This run uses the ASAP7 PDK with modified .lib files. The gates' delay, capacitance and power values were changed, so the results differ from those of the original ASAP7. The other PDK files (.lef, .gds, wire RC) are unchanged.

File: src/rtl/spi_master_ctrl.sv
// Host-side SPI master: frames one command per request with SS_n and sends {cmd,payload} MSB-first.
// Read-data frames wait out the slave turnaround, then collect 8 MISO bits into rd_data.
module spi_master_ctrl #(
   parameter int RD_WAIT = 2,
   parameter int GAP     = 1
) (
   input  logic       clk,
   input  logic       rst_n,
   input  logic       start,
   input  logic [1:0] cmd,
   input  logic [7:0] payload,
   output logic       busy,
   output logic       done,
   output logic [7:0] rd_data,
   output logic       rd_valid,
   output logic       MOSI,
   output logic       SS_n,
   input  logic       MISO
);

   typedef enum logic [2:0] {
      S_IDLE,
      S_CHK,
      S_SHIFT,
      S_WAIT,
      S_READ,
      S_GAP
   } state_t;

   localparam logic [3:0] WaitLoad = 4'(RD_WAIT - 1);
   localparam logic [3:0] GapLoad  = 4'(GAP - 1);

   state_t     state_q, state_d;
   logic [9:0] frame_q, frame_d;
   logic       isRead_q, isRead_d;
   logic [3:0] bitCnt_q, bitCnt_d;
   logic [3:0] waitCnt_q, waitCnt_d;
   logic [7:0] capture_q, capture_d;
   logic [7:0] rdData_q, rdData_d;
   logic       ssN, mosi, doneC;

   // State and datapath registers; reset drops SS_n and MOSI at once because both decode from state.
   always_ff @(posedge clk or negedge rst_n) begin
      if (!rst_n) begin
         state_q   <= S_IDLE;
         frame_q   <= 10'd0;
         isRead_q  <= 1'b0;
         bitCnt_q  <= 4'd0;
         waitCnt_q <= 4'd0;
         capture_q <= 8'h00;
         rdData_q  <= 8'h00;
      end else begin
         state_q   <= state_d;
         frame_q   <= frame_d;
         isRead_q  <= isRead_d;
         bitCnt_q  <= bitCnt_d;
         waitCnt_q <= waitCnt_d;
         capture_q <= capture_d;
         rdData_q  <= rdData_d;
      end
   end

   // Next-state and pin decode; counters are reloaded on the transition into the state that uses them.
   always_comb begin
      state_d   = state_q;
      frame_d   = frame_q;
      isRead_d  = isRead_q;
      bitCnt_d  = bitCnt_q;
      waitCnt_d = waitCnt_q;
      capture_d = capture_q;
      rdData_d  = rdData_q;
      ssN       = 1'b1;
      mosi      = 1'b0;
      doneC     = 1'b0;
      case (state_q)
         S_IDLE: begin
            if (start) begin
               frame_d  = {cmd, payload};
               isRead_d = (cmd == 2'b11);
               state_d  = S_CHK;
            end
         end
         S_CHK: begin
            ssN      = 1'b0;
            mosi     = frame_q[9];
            bitCnt_d = 4'd9;
            state_d  = S_SHIFT;
         end
         S_SHIFT: begin
            ssN  = 1'b0;
            mosi = frame_q[bitCnt_q];
            if (bitCnt_q == 4'd0) begin
               if (isRead_q) begin
                  waitCnt_d = WaitLoad;
                  state_d   = S_WAIT;
               end else begin
                  waitCnt_d = GapLoad;
                  state_d   = S_GAP;
               end
            end else begin
               bitCnt_d = bitCnt_q - 4'd1;
            end
         end
         S_WAIT: begin
            ssN = 1'b0;
            if (waitCnt_q == 4'd0) begin
               bitCnt_d = 4'd7;
               state_d  = S_READ;
            end else begin
               waitCnt_d = waitCnt_q - 4'd1;
            end
         end
         S_READ: begin
            ssN       = 1'b0;
            capture_d = {capture_q[6:0], MISO};
            if (bitCnt_q == 4'd0) begin
               waitCnt_d = GapLoad;
               state_d   = S_GAP;
            end else begin
               bitCnt_d = bitCnt_q - 4'd1;
            end
         end
         S_GAP: begin
            if (waitCnt_q == 4'd0) begin
               doneC   = 1'b1;
               state_d = S_IDLE;
               if (isRead_q) begin
                  rdData_d = capture_q;
               end
            end else begin
               waitCnt_d = waitCnt_q - 4'd1;
            end
         end
         default: state_d = S_IDLE;
      endcase
   end

   assign busy     = (state_q != S_IDLE);
   assign done     = doneC;
   assign rd_valid = doneC & isRead_q;
   assign MOSI     = mosi;
   assign SS_n     = ssN;
   // The fresh byte is visible in the done cycle itself; the register holds it afterwards.
   assign rd_data  = rd_valid ? capture_q : rdData_q;

endmodule

File: config.mk
export PLATFORM = asap7
export DESIGN_NAME = spi_master_ctrl
export DESIGN_NICKNAME = d
export VERILOG_FILES = /design/src/rtl/spi_master_ctrl.sv
export SDC_FILE = /design/constraint.sdc
export NUM_CORES = 1
export LEC_CHECK = 0
export BUFFER_PORTS_ARGS = -buffer_cell BUFx2_ASAP7_75t_R
export CAP_MARGIN = 20
export CORE_AREA = 3 3 13 9.3
export CORNER = TC
export CTS_BUF_LIST = BUFx2_ASAP7_75t_R
export DETAILED_ROUTE_END_ITERATION = 8
export DIE_AREA = 0 0 16 12.3
export GPL_ROUTABILITY_DRIVEN = 0
export HOLD_SLACK_MARGIN = 3.0
export PLACE_DENSITY = 0.7
export SYNTH_ARGS = -nofsm -noshare
export SYNTH_HDL_FRONTEND = slang
export SYNTH_SLANG_ARGS = --single-unit
export TC_NLDM_LIB_FILES = /design/modified/asap7sc7p5t_AO_RVT_TT_nldm_211120.lib /design/modified/asap7sc7p5t_INVBUF_RVT_TT_nldm_220122.lib /design/modified/asap7sc7p5t_OA_RVT_TT_nldm_211120.lib /design/modified/asap7sc7p5t_SIMPLE_RVT_TT_nldm_211120.lib /design/modified/asap7sc7p5t_SEQ_RVT_TT_nldm_220123.lib
File: constraint.sdc
# times in ps, capacitances in fF
create_clock -name clk -period 200 [get_ports clk]
set_input_delay 40 -clock clk [delete_from_list [all_inputs] [get_ports clk]]
set_output_delay 40 -clock clk [all_outputs]
set_load 1 [all_outputs]
File: asap7_excerpts/config.mk
# Some lines of asap7/config.mk
# A value set with ?= is a default, which the design's own settings replace.
export DONT_USE_CELLS          = *x1p*_ASAP7* *xp*_ASAP7*
export DONT_USE_CELLS          += SDF* ICG*
export PLACE_DENSITY ?= 0.60
export MIN_ROUTING_LAYER       ?= M2
export MIN_CLK_ROUTING_LAYER   ?= M4
export MAX_ROUTING_LAYER       ?= M7
File: asap7_excerpts/tech.lef
# Some lines of asap7/lef/asap7_tech_1x_201209.lef
LAYER M1
  TYPE ROUTING ;
  DIRECTION VERTICAL ;
  PITCH 0.036 ;
  WIDTH 0.018 ;
END M1
LAYER M2
  TYPE ROUTING ;
  DIRECTION HORIZONTAL ;
  WIDTH 0.018 ;
  PITCH 0.045 0.036 ;
END M2
LAYER M3
  TYPE ROUTING ;
  DIRECTION VERTICAL ;
  PITCH 0.036 ;
  WIDTH 0.018 ;
END M3
LAYER M4
  TYPE ROUTING ;
  DIRECTION HORIZONTAL ;
  PITCH 0.048 ;
  WIDTH 0.024 ;
END M4
LAYER M5
  TYPE ROUTING ;
  DIRECTION VERTICAL ;
  PITCH 0.048 ;
  WIDTH 0.024 ;
END M5
LAYER M6
  TYPE ROUTING ;
  DIRECTION HORIZONTAL ;
  PITCH 0.064 ;
  WIDTH 0.032 ;
END M6
LAYER M7
  TYPE ROUTING ;
  DIRECTION VERTICAL ;
  PITCH 0.064 ;
  WIDTH 0.032 ;
  TYPE ROUTING ;
  DIRECTION VERTICAL ;
END M7
# Some lines of asap7/lef/asap7sc7p5t_28_R_1x_220121a.lef
SITE asap7sc7p5t
  CLASS CORE ;
  SIZE 0.054 BY 0.270 ;
END asap7sc7p5t
File: asap7_excerpts/setRC.tcl
# Some lines of asap7/setRC.tcl
# kohm/um and fF/um, for estimates until the routed wires are extracted.
set_layer_rc -layer M2 -resistance 4.62311E-02 -capacitance 1.84542E-01
set_layer_rc -layer M3 -resistance 3.63251E-02 -capacitance 1.53955E-01
set_layer_rc -layer M4 -resistance 2.03083E-02 -capacitance 1.89434E-01
set_layer_rc -layer M5 -resistance 1.93005E-02 -capacitance 1.71593E-01
set_layer_rc -layer M6 -resistance 1.18619E-02 -capacitance 1.76146E-01
set_layer_rc -layer M7 -resistance 1.25311E-02 -capacitance 1.47030E-01
set_wire_rc -signal -resistance 3.23151E-02 -capacitance 1.73323E-01
set_wire_rc -clock -resistance 5.13971E-02 -capacitance 1.44549E-01
File: asap7_excerpts/modified/cells.lib
/* modified .lib (not the original values) */
/* An excerpt, not the whole library; the values are the modified ones that the flow read. Cells:
   for some kinds of gate, the type with the most instances after synthesis of run 1. Some cells of
   the worst setup path after synthesis of run 1 are included. Delay tables are given for some arcs
   of that path, cut to the rows and columns near its slews and loads. Where several tables fit an
   arc's edges, the slowest sets its delay; tables that set no delay on this path are left out. The
   other tables are samples, cut to their first index points. Units and nominal conditions, the same
   in each file, are given once. Other cells, attributes and tables are omitted. */
/* /design/modified/asap7sc7p5t_AO_RVT_TT_nldm_211120.lib (modified) */
library (asap7sc7p5t_AO_RVT_TT_nldm_211120) {
  delay_model : table_lookup;
  capacitive_load_unit (1,ff);
  leakage_power_unit : "1pW";
  time_unit : "1ps";
  voltage_unit : "1V";
  nom_voltage : 0.7;
  lu_table_template (delay_template_7x7_x1) {
    variable_1 : input_net_transition;
    variable_2 : total_output_net_capacitance;
  }
  power_lut_template (power_template_7x7_x1) {
    variable_1 : input_transition_time;
    variable_2 : total_output_net_capacitance;
  }
  cell (AOI21x1_ASAP7_75t_R) {
    area : 0.11664;
    leakage_power () {
      value : 52.0532;
    }
    pin (Y) {
      direction : output;
      function : "(!A1 * !B) + (!A2 * !B)";
      max_capacitance : 23.04;
      timing () {
        related_pin : "B";
        timing_sense : negative_unate;
        timing_type : combinational;
        when : "(A1 * !A2)";
        cell_rise (delay_template_7x7_x1) {
          index_1 ("5, 10");
          index_2 ("0.36, 0.72, 1.44");
          values ( \
            "6.51347, 7.60431, 9.74558", \
            "7.62548, 8.69803, 10.8781" \
          );
        }
      }
      internal_power () {
        related_pin : "B";
        when : "(!A1 * !A2)";
        rise_power (power_template_7x7_x1) {
          index_1 ("5, 10");
          index_2 ("0.36, 0.72, 1.44");
          values ( \
            "0.190243, 0.193203, 0.196815", \
            "0.185934, 0.189616, 0.192946" \
          );
        }
      }
    }
    pin (A1) {
      direction : input;
      capacitance : 1.05689;
      rise_capacitance : 1.04389;
      fall_capacitance : 1.05689;
    }
    pin (A2) {
      direction : input;
      capacitance : 0.915125;
      rise_capacitance : 0.915125;
      fall_capacitance : 0.914342;
    }
    pin (B) {
      direction : input;
      capacitance : 1.07765;
      rise_capacitance : 1.07765;
      fall_capacitance : 1.07578;
    }
  }
}
/* /design/modified/asap7sc7p5t_INVBUF_RVT_TT_nldm_220122.lib (modified) */
library (asap7sc7p5t_INVBUF_RVT_TT_nldm_211120) {
  lu_table_template (delay_template_7x7_x1) {
    variable_1 : input_net_transition;
    variable_2 : total_output_net_capacitance;
  }
  cell (BUFx2_ASAP7_75t_R) {
    area : 0.0729;
    leakage_power () {
      value : 55.9347;
    }
    pin (Y) {
      direction : output;
      function : "A";
      max_capacitance : 92.16;
      timing () {
        related_pin : "A";
        timing_sense : positive_unate;
        timing_type : combinational;
        cell_fall (delay_template_7x7_x1) {
          index_1 ("10, 20");
          index_2 ("5.76, 11.52");
          values ( \
            "16.808, 22.5184", \
            "18.8891, 24.6598" \
          );
        }
      }
    }
    pin (A) {
      direction : input;
      capacitance : 0.491537;
      rise_capacitance : 0.491537;
      fall_capacitance : 0.491492;
    }
  }
  cell (INVx1_ASAP7_75t_R) {
    area : 0.04374;
    leakage_power () {
      value : 29.1605;
    }
    pin (Y) {
      direction : output;
      function : "!A";
      max_capacitance : 46.08;
      timing () {
        related_pin : "A";
        timing_sense : negative_unate;
        timing_type : combinational;
        cell_rise (delay_template_7x7_x1) {
          index_1 ("5, 10");
          index_2 ("0.72, 1.44, 2.88");
          values ( \
            "4.21336, 6.00316, 9.50105", \
            "5.30661, 7.0857, 10.5609" \
          );
        }
      }
    }
    pin (A) {
      direction : input;
      capacitance : 0.750113;
      rise_capacitance : 0.750113;
      fall_capacitance : 0.749773;
    }
  }
}
/* /design/modified/asap7sc7p5t_OA_RVT_TT_nldm_211120.lib (modified) */
library (asap7sc7p5t_OA_RVT_TT_nldm_211120) {
  lu_table_template (delay_template_7x7_x1) {
    variable_1 : input_net_transition;
    variable_2 : total_output_net_capacitance;
  }
  cell (OA21x2_ASAP7_75t_R) {
    area : 0.10206;
    leakage_power () {
      value : 126.254;
    }
    pin (Y) {
      direction : output;
      function : "(A1 * B) + (A2 * B)";
      max_capacitance : 92.16;
    }
    pin (A1) {
      direction : input;
      capacitance : 0.532497;
      rise_capacitance : 0.525259;
      fall_capacitance : 0.532497;
    }
    pin (A2) {
      direction : input;
      capacitance : 0.561495;
      rise_capacitance : 0.560567;
      fall_capacitance : 0.561495;
    }
    pin (B) {
      direction : input;
      capacitance : 0.549748;
      rise_capacitance : 0.549748;
      fall_capacitance : 0.542507;
    }
  }
  cell (OA222x2_ASAP7_75t_R) {
    area : 0.17496;
    pin (Y) {
      direction : output;
      function : "(A1 * B1 * C1) + (A1 * B1 * C2) + (A1 * B2 * C1) + (A1 * B2 * C2) + (A2 * B1 * C1) + (A2 * B1 * C2) + (A2 * B2 * C1) + (A2 * B2 * C2)";
      max_capacitance : 92.16;
      timing () {
        related_pin : "A2";
        timing_sense : positive_unate;
        timing_type : combinational;
        when : "(!A1 * !B1 * B2 * !C1 * C2)";
        cell_rise (delay_template_7x7_x1) {
          index_1 ("10, 20");
          index_2 ("1.44, 2.88");
          values ( \
            "28.4139, 32.1007", \
            "30.7848, 34.4806" \
          );
        }
      }
    }
    pin (A1) {
      direction : input;
      capacitance : 0.565508;
      rise_capacitance : 0.565395;
      fall_capacitance : 0.565508;
    }
    pin (A2) {
      direction : input;
      capacitance : 0.523613;
      rise_capacitance : 0.517079;
      fall_capacitance : 0.523613;
    }
    pin (B1) {
      direction : input;
      capacitance : 0.522813;
      rise_capacitance : 0.522813;
      fall_capacitance : 0.516623;
    }
    pin (B2) {
      direction : input;
      capacitance : 0.478956;
      rise_capacitance : 0.478066;
      fall_capacitance : 0.478956;
    }
    pin (C1) {
      direction : input;
      capacitance : 0.526543;
      rise_capacitance : 0.526543;
      fall_capacitance : 0.519579;
    }
    pin (C2) {
      direction : input;
      capacitance : 0.49458;
      rise_capacitance : 0.49458;
      fall_capacitance : 0.494221;
    }
  }
}
/* /design/modified/asap7sc7p5t_SIMPLE_RVT_TT_nldm_211120.lib (modified) */
library (asap7sc7p5t_SIMPLE_RVT_TT_nldm_211120) {
  lu_table_template (delay_template_7x7_x1) {
    variable_1 : input_net_transition;
    variable_2 : total_output_net_capacitance;
  }
  power_lut_template (power_template_7x7_x1) {
    variable_1 : input_transition_time;
    variable_2 : total_output_net_capacitance;
  }
  cell (AND2x2_ASAP7_75t_R) {
    area : 0.08748;
    leakage_power () {
      value : 56.9187;
    }
    pin (Y) {
      direction : output;
      function : "(A * B)";
      max_capacitance : 92.16;
      timing () {
        related_pin : "A";
        timing_sense : positive_unate;
        timing_type : combinational;
        cell_fall (delay_template_7x7_x1) {
          index_1 ("10, 20, 40");
          index_2 ("1.44, 2.88");
          values ( \
            "19.7698, 22.7079", \
            "23.1318, 25.9637", \
            "29.1748, 32.0881" \
          );
        }
      }
      internal_power () {
        related_pin : "B";
        rise_power (power_template_7x7_x1) {
          index_1 ("5, 10, 20");
          index_2 ("1.44, 2.88, 5.76");
          values ( \
            "0.124319, 0.129947, 0.13571", \
            "0.121918, 0.127484, 0.133379", \
            "0.117592, 0.120823, 0.125964" \
          );
        }
      }
    }
    pin (A) {
      direction : input;
      capacitance : 0.454326;
      rise_capacitance : 0.454326;
      fall_capacitance : 0.441897;
    }
    pin (B) {
      direction : input;
      capacitance : 0.494743;
      rise_capacitance : 0.494463;
      fall_capacitance : 0.494743;
    }
  }
  cell (NAND2x1_ASAP7_75t_R) {
    area : 0.08748;
    leakage_power () {
      value : 33.7571;
    }
    pin (Y) {
      direction : output;
      function : "(!A) + (!B)";
      max_capacitance : 46.08;
      timing () {
        related_pin : "A";
        timing_sense : negative_unate;
        timing_type : combinational;
        cell_rise (delay_template_7x7_x1) {
          index_1 ("5, 10, 20");
          index_2 ("0.72, 1.44, 2.88");
          values ( \
            "6.33003, 8.13819, 11.6649", \
            "7.37642, 9.24394, 12.7589", \
            "9.60793, 11.4402, 14.9987" \
          );
        }
      }
    }
    pin (A) {
      direction : input;
      capacitance : 0.940674;
      rise_capacitance : 0.940674;
      fall_capacitance : 0.906272;
    }
    pin (B) {
      direction : input;
      capacitance : 0.940814;
      rise_capacitance : 0.939401;
      fall_capacitance : 0.940814;
    }
  }
  cell (NOR2x1_ASAP7_75t_R) {
    area : 0.08748;
    leakage_power () {
      value : 42.6727;
    }
    pin (Y) {
      direction : output;
      function : "(!A * !B)";
      max_capacitance : 46.08;
      timing () {
        related_pin : "A";
        timing_sense : negative_unate;
        timing_type : combinational;
        cell_rise (delay_template_7x7_x1) {
          index_1 ("5, 10, 20");
          index_2 ("0.72, 1.44");
          values ( \
            "6.64724, 8.65669", \
            "7.72415, 9.74946", \
            "9.43397, 11.6876" \
          );
        }
      }
    }
    pin (A) {
      direction : input;
      capacitance : 0.981333;
      rise_capacitance : 0.944468;
      fall_capacitance : 0.981333;
    }
    pin (B) {
      direction : input;
      capacitance : 0.996836;
      rise_capacitance : 0.996836;
      fall_capacitance : 0.994416;
    }
  }
  cell (OR3x1_ASAP7_75t_R) {
    area : 0.08748;
    leakage_power () {
      value : 39.5146;
    }
    pin (Y) {
      direction : output;
      function : "(A) + (B) + (C)";
      max_capacitance : 46.08;
      timing () {
        related_pin : "A";
        timing_sense : positive_unate;
        timing_type : combinational;
        cell_rise (delay_template_7x7_x1) {
          index_1 ("5, 10, 20");
          index_2 ("0.72, 1.44");
          values ( \
            "6.5193, 8.01885", \
            "7.3404, 8.8371", \
            "8.74915, 10.2495" \
          );
        }
      }
    }
    pin (A) {
      direction : input;
      capacitance : 0.727556;
      rise_capacitance : 0.727556;
      fall_capacitance : 0.724977;
    }
    pin (B) {
      direction : input;
      capacitance : 0.680266;
      rise_capacitance : 0.666344;
      fall_capacitance : 0.680266;
    }
    pin (C) {
      direction : input;
      capacitance : 0.680618;
      rise_capacitance : 0.665397;
      fall_capacitance : 0.680618;
    }
  }
  cell (TIEHIx1_ASAP7_75t_R) {
    area : 0.04374;
    leakage_power () {
      value : 0.491026;
    }
    pin (H) {
      direction : output;
      function : "1";
    }
  }
  cell (XOR2x2_ASAP7_75t_R) {
    area : 0.16038;
    leakage_power () {
      value : 131.612;
    }
    pin (Y) {
      direction : output;
      function : "(A * !B) + (!A * B)";
      max_capacitance : 92.16;
      timing () {
        related_pin : "A";
        timing_sense : positive_unate;
        timing_type : combinational;
        when : "!B";
        cell_rise (delay_template_7x7_x1) {
          index_1 ("5, 10");
          index_2 ("1.44, 2.88");
          values ( \
            "16.1261, 18.861", \
            "16.9706, 19.7037" \
          );
        }
      }
    }
    pin (A) {
      direction : input;
      capacitance : 1.12342;
      rise_capacitance : 1.02376;
      fall_capacitance : 1.12342;
    }
    pin (B) {
      direction : input;
      capacitance : 1.18588;
      rise_capacitance : 1.18588;
      fall_capacitance : 1.17649;
    }
  }
}
/* /design/modified/asap7sc7p5t_SEQ_RVT_TT_nldm_220123.lib (modified) */
library (asap7sc7p5t_SEQ_RVT_TT_nldm_220123) {
  lu_table_template (delay_template_7x7) {
    variable_1 : input_net_transition;
    variable_2 : total_output_net_capacitance;
  }
  power_lut_template (passive_power_template_7x1) {
    variable_1 : input_transition_time;
  }
  cell (DFFASRHQNx1_ASAP7_75t_R) {
    area : 0.37908;
    leakage_power () {
      value : 207.76;
    }
    pin (QN) {
      direction : output;
      function : "IQN";
      max_capacitance : 46.08;
      timing () {
        related_pin : "CLK";
        timing_sense : non_unate;
        timing_type : rising_edge;
        cell_fall (delay_template_7x7) {
          index_1 ("5, 10");
          index_2 ("0.72, 1.44, 2.88");
          values ( \
            "39.7604, 44.1811, 51.0842", \
            "41.0611, 45.492, 52.3985" \
          );
        }
      }
    }
    pin (CLK) {
      direction : input;
      capacitance : 0.583253;
      rise_capacitance : 0.583253;
      fall_capacitance : 0.580981;
      internal_power () {
        when : "(!D * !RESETN * !SETN * !QN)";
        rise_power (passive_power_template_7x1) {
          index_1 ("5, 10");
          values ( \
            "0.205601, 0.203363" \
          );
        }
      }
    }
    pin (D) {
      direction : input;
      capacitance : 0.707716;
      rise_capacitance : 0.707716;
      fall_capacitance : 0.704031;
    }
    pin (RESETN) {
      direction : input;
      capacitance : 0.932135;
      rise_capacitance : 0.932135;
      fall_capacitance : 0.929028;
    }
    pin (SETN) {
      direction : input;
      capacitance : 1.36011;
      rise_capacitance : 1.35732;
      fall_capacitance : 1.36011;
    }
    ff (IQN,IQNN) {
      clear : "!SETN";
      clocked_on : "CLK";
      next_state : "!D";
      preset : "!RESETN";
    }
  }
}
# results with the modified .lib
# After elaboration in Yosys (flattened, before gate mapping)
# Index checks and enable logic that the tools add are counted.
# Widths: inputs -> output; s select.
[totals] register_bits=38 latch_bits=0 ramBits=0 romBits=0 out_inout_bits=13 mem_count=0
[op_classes] add_sub_neg=2 multipliers=0 div_mod_pow=0 order_cmp=1 n_eq_ne=13 n_shift=0 mux=22 bitwise_logic=1 reduce_logical=14
[ops] operator="$pmux 4 s3" n=2
[ops] operator="$mux 4" n=5
[ops] operator="$mux 3" n=6
[ops] operator="$pmux 3 s6" n=1
[ops] operator="$ne 2x2->1 const B" n=7
[ops] operator="$reduce_bool 3->1" n=3
[ops] operator="$logic_not 4->1" n=2
[ops] operator="$mux 8" n=1
[ops] operator="$sub 4x1->4 const B" n=2
[ops] operator="$eq 3x2->1 const B" n=2
[ops] operator="$eq 3x3->1 const B" n=2
[ops] operator="$reduce_and 3->1" n=2
[ops] operator="$lt 4x5->1 const B" n=1
[ops] operator="$mux 1" n=5
[ops] operator="$reduce_and 5->1" n=1
[ops] operator="$bmux 1 s4" n=1
[ops] operator="$reduce_and 4->1" n=1
[ops] operator="$reduce_or 2->1" n=2
[ops] operator="$reduce_or 4->1" n=1
[ops] operator="$eq 3x1->1 const B" n=1
[ops] operator="$logic_not 3->1" n=1
[ops] operator="$eq 2x2->1 const B" n=1
[ops] operator="$pmux 1 s2" n=1
[ops] operator="$reduce_and 2->1" n=1
[ops] operator="$and 1x1->1" n=1

# Logic depth before layout (Yosys ltp)
# Gate-level depths: netlist of run 1.
[depth] depth_word=5 depth_mapped=6 ltp_nobuf=5

# Worst setup path before layout of run 1
# Ideal clock, no wire load.
[synth_timing] path_kind="register to output" start="register bitCnt_q[0]" end="output port MOSI" arrival_time_ps=168.6 required_ps=160.0 slack_ps=-8.6 path_stages_with_launch=7 n_path_buf=1 path_cell_list="DFFASRHQNx1 -> BUFx2 -> AND2x2 -> AOI21x1 -> OA222x2 -> AND5x1 -> OA21x2"
[synth_via] elab_chain_cells=3
[synth_lines] element="start: declaration" line="36" source="logic [3:0] bitCnt_q, bitCnt_d;"
[synth_lines] element="start signal: assignment" line="56" source="bitCnt_q <= bitCnt_d;"
[synth_lines] element="$bmux 1 s4" line="91" source="mosi = frame_q[bitCnt_q];"
[synth_lines] element="$mux 1 (implied by the code)" line="91"
[synth_lines] element="$pmux 1 s2" line="75" source="case (state_q)"
[synth_lines] element="end: declaration" line="16" source="output logic MOSI,"
# Every way passes these cells. The select of a mux whose other input is x is not followed.

# Worst setup path after layout of run 1
# Same ends and word-level chain as after synthesis.

# The excerpt's cells in the synthesized netlist of run 1
[synth_cell_usage] lib_cell="DFFASRHQNx1" n=38 total_area_um2=14.405
[synth_cell_usage] lib_cell="AND2x2" n=24 total_area_um2=2.100
[synth_cell_usage] lib_cell="AOI21x1" n=23 total_area_um2=2.683
[synth_cell_usage] lib_cell="NOR2x1" n=15 total_area_um2=1.312
[synth_cell_usage] lib_cell="INVx1" n=13 total_area_um2=0.569
[synth_cell_usage] lib_cell="BUFx2" n=9 total_area_um2=0.656
[synth_cell_usage] lib_cell="OA21x2" n=8 total_area_um2=0.816
[synth_cell_usage] lib_cell="NAND2x1" n=7 total_area_um2=0.612
[synth_cell_usage] lib_cell="OR3x1" n=6 total_area_um2=0.525
[synth_cell_usage] lib_cell="OA222x2" n=1 total_area_um2=0.175
[synth_cell_usage] lib_cell="XOR2x2" n=1 total_area_um2=0.160
[synth_cell_usage] lib_cell="TIEHIx1" n=1 total_area_um2=0.044
[synth_cell_usage] lib_cell="types not in the excerpt (16)" n=50 total_area_um2=5.190
[synth_cell_usage] lib_cell="all cells" n=196 total_area_um2=29.247

# Slew, load and delay along the worst setup path after synthesis of run 1
# Ideal clock, no wire load.
[synth_path_start] path_kind="register to output" launch_clk_at_ps=0.0
[synth_arcs] lib_cell="DFFASRHQNx1" pins="CLK to QN" edges="rise to fall" input_slew_ps=0.0 load_cap_fF=1.00 arc_delay_ps=40.2
[synth_arcs] lib_cell="BUFx2" pins="A to Y" edges="fall to fall" input_slew_ps=18.0 load_cap_fF=6.34 arc_delay_ps=19.1
[synth_arcs] lib_cell="AND2x2" pins="A to Y" edges="fall to fall" input_slew_ps=15.1 load_cap_fF=1.08 arc_delay_ps=20.8
[synth_arcs] lib_cell="AOI21x1" pins="B to Y" edges="fall to rise" input_slew_ps=8.1 load_cap_fF=0.52 arc_delay_ps=7.7
[synth_arcs] lib_cell="OA222x2" pins="A2 to Y" edges="rise to rise" input_slew_ps=10.7 load_cap_fF=0.44 arc_delay_ps=26.0
[synth_arcs] lib_cell="AND5x1" pins="D to Y" edges="rise to rise" input_slew_ps=9.4 load_cap_fF=0.53 arc_delay_ps=36.1
[synth_arcs] lib_cell="OA21x2" pins="A1 to Y" edges="rise to rise" input_slew_ps=13.7 load_cap_fF=1.00 arc_delay_ps=18.8
[synth_capture] arrival_time_ps=168.6 required_ps=160.0 slack_ps=-8.6

# results with the modified .lib
==> results.yml, run 1 <==
critical_path:
  critPathRequiredTime_ps: 160
  critPathCaptureType: "output port"
  worst-path-max-fanout: 6
  crit_slowest_cell: "DFFASRHQNx1"
  maximum_cell_stage_delay_along_the_critical_path_ps: 44
  worst-endpoint-arrival_ps: 203
  setup.worst_path.class: "register to output port"
  critical-path-top-cell-by-count: "BUFx3"
  worstSetupStartpointType: "register"
  cells_traversed_along_the_worst_timing_path: "BUFx3 > AND2x4 > AOI21x1 > OA222x2 > AND5x1 > OA21x2 > BUFx3"
floorplan:
  die_w_um: 16
  die_h_um: 12.30
  num_io_pins: 27
  initial_utilization_pct: 49.55
  core.rowCount: 22
  core_area_um2: 59.02
  dieArea_um2: 196.8
cells_and_area:
  antenna-diode-count: 0
  layout_cell_share_with_drive_strength_beyond_1_pct: 43.28
  finish.net_count: 318
  synthToLayoutAreaGrowth_pct: 34.95
timing:
  timing.fmax_ghz: 4.115
  grt_setup_unrepaired: "yes"
  final.setup.tns_ps: -385.5
  finalWorstSetupSlack_ps: -43.03
  timing.final.setup_violations: 12
  report.final.hold_viol_count: 0
  slew_violations: 0
  hold_ws_ps: 18.82
  slew-limit-headroom_pct: 59.32
  finClkSkew_ps: 3.289
  pin_slew_with_the_least_headroom_to_its_limit_ps: 130.2
  finalCriticalPeriod_ps: 243.0
  period_share_pct: 121.5
drt:
  wl_per_cell_um: 1.777
  route.detailed.vias_per_inst: 6.332
  postRouteAntennaNets: 0
  dr_total_vias: 2210
  drt-pass1-iter-count: 4
  initialDrtViolationCount: 62
  detail_route.drc_violations: 0
  drt_wl_total_um: 620
min_path:
  min_path_type: "input port to register"
logic_synthesis:
  number_of_synthesized_register_bits: 38
  seq_area_frac_synth_pct: 49.25
  synth.cell_area_um2: 29.25
  syn_area_per_cell_um2: 0.1492
  largest_cells_by_area_after_synthesis: "DFFASRHQNx1 (49%), AOI21x1 (9.2%), AND2x2 (7.2%)"
  synth-warning-count: 1
  synth_cell_type_count: 28
  synth_largest_type_area_fraction_pct: 49.25
  post_synth_inst_count: 196
  synth_top_area_cell: "DFFASRHQNx1"
power_and_ir_drop:
  clock_network_fraction_of_design_power_pct: 9.1
  power.share.sequential_pct: 31.0
  comb_power_share_pct: 59.9
  irDropWorstVdd_uv: 14540
  power.net_switching_mw: 0.5324
  internal_power_mw: 0.6263
  swShare_pct: 45.94
  power_per_cell_area_mw_per_mm2: 29360
  power.leakage_nw: 15.28
global_route:
  grt_util_all_layers_pct: 3.696
  grt_pass1_wl_um: 951
  pin_count_of_the_biggest_net_entering_global_routing: 39
  grt_pass1_vias: 1872
  globalRouteOverflowTotal: 0
run_status:
  status: "finished, violations left"
  violations: "negative setup slack"
job:
  maxCapViolations: 0
clock_tree:
  clkSinkCount: 38
  clockBufferDepth: 2
  numCtsBuffers: 5
  cts_hold_repair.buffers: 0
  cts_tree: "built"
  cts_root_buf: "BUFx2"
  clk-insertion-delay-late_ps: 31
  clkTransAtPathRegs_ps: 24
  count_of_h_tree_levels_built_during_cts: 2
place:
  io_buffer_count: 26
  post-dp-hpwl_um: 474.5
==> metal layers <==
metal  GRT usage (%)  routed length (µm)  vias to the layer above
M1                 -                   -                      846
M2             9.046                 261                     1212
M3             6.281                 270                      125
M4             1.562                  59                       27
M5             1.127                  29                        0
M6                 0                   0                        0
M7                 0                   0                        -
==> power by group through the flow <==
| stage | Combinational [mW] | Clock (mW) | Sequential, mW |
|---|---|---|---|
| 2_1_floorplan | 0.465 | 0 | 0.350 |
| 3_3_place_gp | 0.612 | 0 | 0.360 |
| 3_5_place_dp | 0.617 | 0 | 0.361 |
| 4_1_cts | 0.659 | 0.108 | 0.360 |
| 5_1_grt | 0.732 | 0.114 | 0.366 |
| 6_report | 0.694 | 0.106 | 0.359 |
==> critical path, delay by kind of cell (launching register included) <==
family	cells	cell delay, ps
AOI/OAI and AO/OA	3	53
buffers and inverters	2	25
DFF	1	44
and+or+nand+nor	2	49
==> registers in the layout, indices dropped and copies added (netlist names) <==
register	cells
frame_q	10
rdData_q	8
bitCnt_q	4
isRead_q	1
capture_q	8
waitCnt_q	4
state_q	3
==> Yosys cell counts (all sizes together) <==
master / instances
INV: 13
AND4: 5
AND3: 3
AO32: 2
TIEHI: 1
OR5: 1
OA21: 8
NAND3: 1
BUF: 11
AOI22: 1
OAI21: 4
AOI211: 1
OA222: 1
OR4: 2
AND5: 2
OR3: 6
OA211: 2
NOR2: 15
AO21: 20
XOR2: 1
AOI21: 23
AND2: 24
OR2: 4
NAND2: 7
DFFASRHQN: 38
==> final timing paths <==
path	start	endpoint	cells after the start	slack (ps)
worst min register to register	capture_q[7]$_DFFE_PN0P_	capture_q[7]$_DFFE_PN0P_	1	45
min in group asynchronous	rst_n	frame_q[4]$_DFFE_PN0P_	1	21
worst min-delay path	payload[0]	frame_q[0]$_DFFE_PN0P_	2	19
max in group asynchronous	rst_n	bitCnt_q[0]$_DFFE_PN0P_	1	143
worst max-delay path	bitCnt_q[0]$_DFFE_PN0P_	MOSI	7	-43
worst max register to register	bitCnt_q[2]$_DFFE_PN0P_	waitCnt_q[0]$_DFFE_PN0P_	7	3
==> cell families (layout without fill, tap and decap cells) <==
group	after synthesis	in the layout	synth area share, %
buffers and inverters	24	96	5.184
other	1	38	0.1496
AOI/OAI and AO/OA	62	62	22.93
xor gates and xnor gates	1	1	0.5484
and+or+nand+nor	70	70	21.93
DFF	38	38	49.25
==> what timing repair did <==
item	4_1_cts	5_1_grt
setup buffers	5	11
pin swaps	7	5
hold endpoints to repair	0	0
setup endpoints to repair	12	15
resized for setup	25	6
==> layout by cell type (no fill, tap or decap) <==
| cell | count |
|---|---|
| BUFx2 | 20 |
| NOR2x1 | 15 |
| OR2x2 | 4 |
| OR5x2 | 1 |
| TIEHIx1 | 38 |
| AND3x4 | 2 |
| OAI21x1 | 4 |
| AND5x1 | 2 |
| OA211x2 | 2 |
| XOR2x2 | 1 |
| AOI21x1 | 23 |
| OA21x2 | 8 |
| AOI22x1 | 1 |
| AND2x2 | 11 |
| AO21x2 | 2 |
| AOI211x1 | 1 |
| AO32x1 | 2 |
| AO21x1 | 18 |
| BUFx6f | 5 |
| AND2x4 | 13 |
| NAND2x1 | 7 |
| INVx1 | 12 |
| AND3x1 | 1 |
| BUFx3 | 55 |
| INVx2 | 3 |
| BUFx4f | 1 |
| NAND3x1 | 1 |
| DFFASRHQNx1 | 38 |
| OA222x2 | 1 |
| AND4x2 | 3 |
| AND4x1 | 2 |
| OR4x1 | 2 |
| OR3x1 | 6 |
==> metrics by stage <==
step           std cells  util [%]  cell area [µm²]  setup WS [ps]  power, mW
4_1_cts              338     64.60            38.13         -44.97      1.127
6_report             349     66.87            39.47         -43.03      1.159
3_3_place_gp         325     61.31            36.19         -4.759     0.9725
2_1_floorplan        233         -            31.03         -1.607     0.8149
5_1_grt              349     66.87            39.47         -48.26      1.212
3_5_place_dp         325     61.31            36.19         -8.089     0.9780
==> cell type report <==
type | instances | area, µm²
clock buffer | 6 | 0.4374
clock inverter | 2 | 0.1166
fill | 324 | 19.55
inverter | 13 | 0.5832
multi-input combinational | 133 | 14.30
sequential | 38 | 14.41
tap | 44 | 1.283
tie | 38 | 1.662
timing repair buffer | 75 | 6.678
(Power assumes the default switching activity.)
==> run 2, diff against run 1 <==
==> constraint.sdc (replaced) <==
# times in ps, capacitances in fF
create_clock -name clk -period 200 [get_ports clk]
set_input_delay 10 -clock clk [delete_from_list [all_inputs] [get_ports clk]]
set_output_delay 10 -clock clk [all_outputs]
set_load 1 [all_outputs]
# results with the modified .lib
==> run 2 against run 1 <==
  * The flow still finishes with violations (negative setup slack)
  * Setup slack improved by 29 ps
  * Flip-flop and latch count did not move
  * Sequential share of layout area increased by 0.068 points
  * Clock skew increased by 0.15 ps
  * First-iteration DRC count rose by 15%
  * Critical endpoint is now rd_data[5]
==> results.yml, run 2 (same netlist as run 1, synthesis figures left out) <==
clock_tree:
  count_of_h_tree_levels_built_during_cts: 2
  clkSinkCount: 38
  clkTransAtPathRegs_ps: 23
  numCtsBuffers: 5
  clockBufferDepth: 2
  cts_root_buf: "BUFx2"
  clk-insertion-delay-late_ps: 31
  cts_tree: "built"
timing:
  finalCriticalPeriod_ps: 214.4
  timing.fmax_ghz: 4.664
  report.final.hold_viol_count: 0
  period_share_pct: 107.2
  slew_violations: 0
  pin_slew_with_the_least_headroom_to_its_limit_ps: 127.8
  timing.final.setup_violations: 11
  finClkSkew_ps: 3.437
  slew-limit-headroom_pct: 60.06
  final.setup.tns_ps: -127.7
  grt_setup_unrepaired: "yes"
  finalWorstSetupSlack_ps: -14.40
  hold_ws_ps: 1.871
power_and_ir_drop:
  power.share.sequential_pct: 32.2
  clock_network_fraction_of_design_power_pct: 8.8
  swShare_pct: 46.69
  power.leakage_nw: 14.54
  post_layout_power_mw: 1.117
  power_per_cell_area_mw_per_mm2: 28360
  comb_power_share_pct: 59.0
  internal_power_mw: 0.5957
  power.net_switching_mw: 0.5217
  irDropWorstVdd_uv: 12740
place:
  post-dp-hpwl_um: 454.5
  placed_cells: 308
  preCtsSetupSlack_ps: 9.212
  detailed_place.area_um2: 34.50
  io_buffer_count: 26
cells_and_area:
  final_cell_mix: "BUFx3 (46), BUFx2 (45), DFFASRHQNx1 (38), TIEHIx1 (38), AOI21x1 (23)"
  design_area_final_um2: 39.40
  final_core_util_pct: 66.75
  filler_free_cell_count_of_the_finished_design: 358
  finish.net_count: 329
  synthToLayoutAreaGrowth_pct: 34.70
  biggest_regs: "frame_q x10, capture_q x8, rdData_q x8"
  largest_reg_flops: 10
  layout_commonest_cell: "BUFx3"
  layout_cell_share_with_drive_strength_beyond_1_pct: 45.22
  registers.top_by_ff_count: "frame_q"
  antenna-diode-count: 0
run_status:
  status: "finished, violations left"
  violations: "negative setup slack"
floorplan:
  core.rowCount: 22
  initial_utilization_pct: 49.55
  core_area_um2: 59.02
  die_h_um: 12.30
  num_io_pins: 27
  die_w_um: 16
  dieArea_um2: 196.8
global_route:
  grt_pass1_wl_um: 961
  grt_util_all_layers_pct: 3.785
  grt_pass1_vias: 1954
  pin_count_of_the_biggest_net_entering_global_routing: 39
  globalRouteOverflowTotal: 0
drt:
  initialDrtViolationCount: 71
  dr_total_vias: 2257
  drt-pass1-iter-count: 4
  wl_per_cell_um: 1.749
  postRouteAntennaNets: 0
  drt_wl_total_um: 626
  detail_route.drc_violations: 0
  route.detailed.vias_per_inst: 6.304
min_path:
  min_path_type: "input port to async pin"
critical_path:
  critPathCaptureType: "output port"
  setup.worst_path.class: "register to output port"
  start_point_of_the_critical_path: "waitCnt_q[1]$_DFFE_PN0P_"
  worst-endpoint-arrival_ps: 204
  critPathRequiredTime_ps: 190
  worstSetupStartpointType: "register"
  worst_r2r_startpoint: "bitCnt_q[0]$_DFFE_PN0P_"
  worst-path-max-fanout: 8
job:
  maxCapViolations: 0
## run 2: cell count changes in the layout (fill, tap and decap cells not counted), moves of 3 or more
cell    before  now
BUFx6f       5    0
BUFx2       20   45
AND2x4      13   10
BUFx3       55   46
AND2x2      11   14
## run 2: power by group through the flow
| stage | Sequential (mW) | Clock [mW] | Combinational (mW) |
|---|---|---|---|
| after floorplan | 0.349 | 0 | 0.458 |
| after global placement | 0.360 | 0 | 0.557 |
| after detailed placement | 0.360 | 0 | 0.560 |
| after CTS | 0.360 | 0.0996 | 0.613 |
| after global routing | 0.367 | 0.106 | 0.697 |
| final | 0.360 | 0.0983 | 0.659 |
## run 2: metal layers
| layer | wire (µm) | part of all wire, % | track usage [%] | up-vias |
|---|---|---|---|---|
| M4 | 61 | 9.7 | 1.757 | 25 |
| M2 | 250 | 40 | 8.675 | 1236 |
| M5 | 32 | 5.1 | 1.434 | 2 |
| M6 | 0 | 0 | 0 | 0 |
| M1 | - | - | - | 866 |
| M7 | 0 | 0 | 0 | - |
| M3 | 281 | 45 | 6.633 | 128 |
## run 2: area by class of cell
type	count	area [µm²]
well taps	44	1.283
clock buffers	5	0.3645
repair buffers	86	6.940
inverters	13	0.6124
multi-input cells	133	14.07
tie cells	38	1.662
fillers	322	19.62
clock inverters	1	0.05832
flip-flops and latches	38	14.41
## run 2: worst max-delay path, stage by stage, from the launching register on
cell         delay (ps)
DFFASRHQNx1          47
AND4x2               39
INVx1                 6
OR5x2                34
AND2x4               22
AOI21x1              10
BUFx3                11
## run 2: final timing paths
path                                             to  slack [ps]  cells after the start
max                                      rd_data[5]         -14                      6
min in group clk               isRead_q$_DFFE_PN0P_           7                      5
max reg2reg                waitCnt_q[0]$_DFFE_PN0P_          -3                      8
min                         bitCnt_q[1]$_DFFE_PN0P_           2                      2
max in group asynchronous  waitCnt_q[2]$_DFFE_PN0P_         165                      2
min reg2reg                capture_q[7]$_DFFE_PN0P_          44                      1
## run 2: repair_timing
item	CTS	global route
setup buffers	9	12
hold buffers	23	0
resized for setup	22	3
endpoints found under the hold margin	40	0
setup endpoints to repair	10	14
pin swaps	11	13
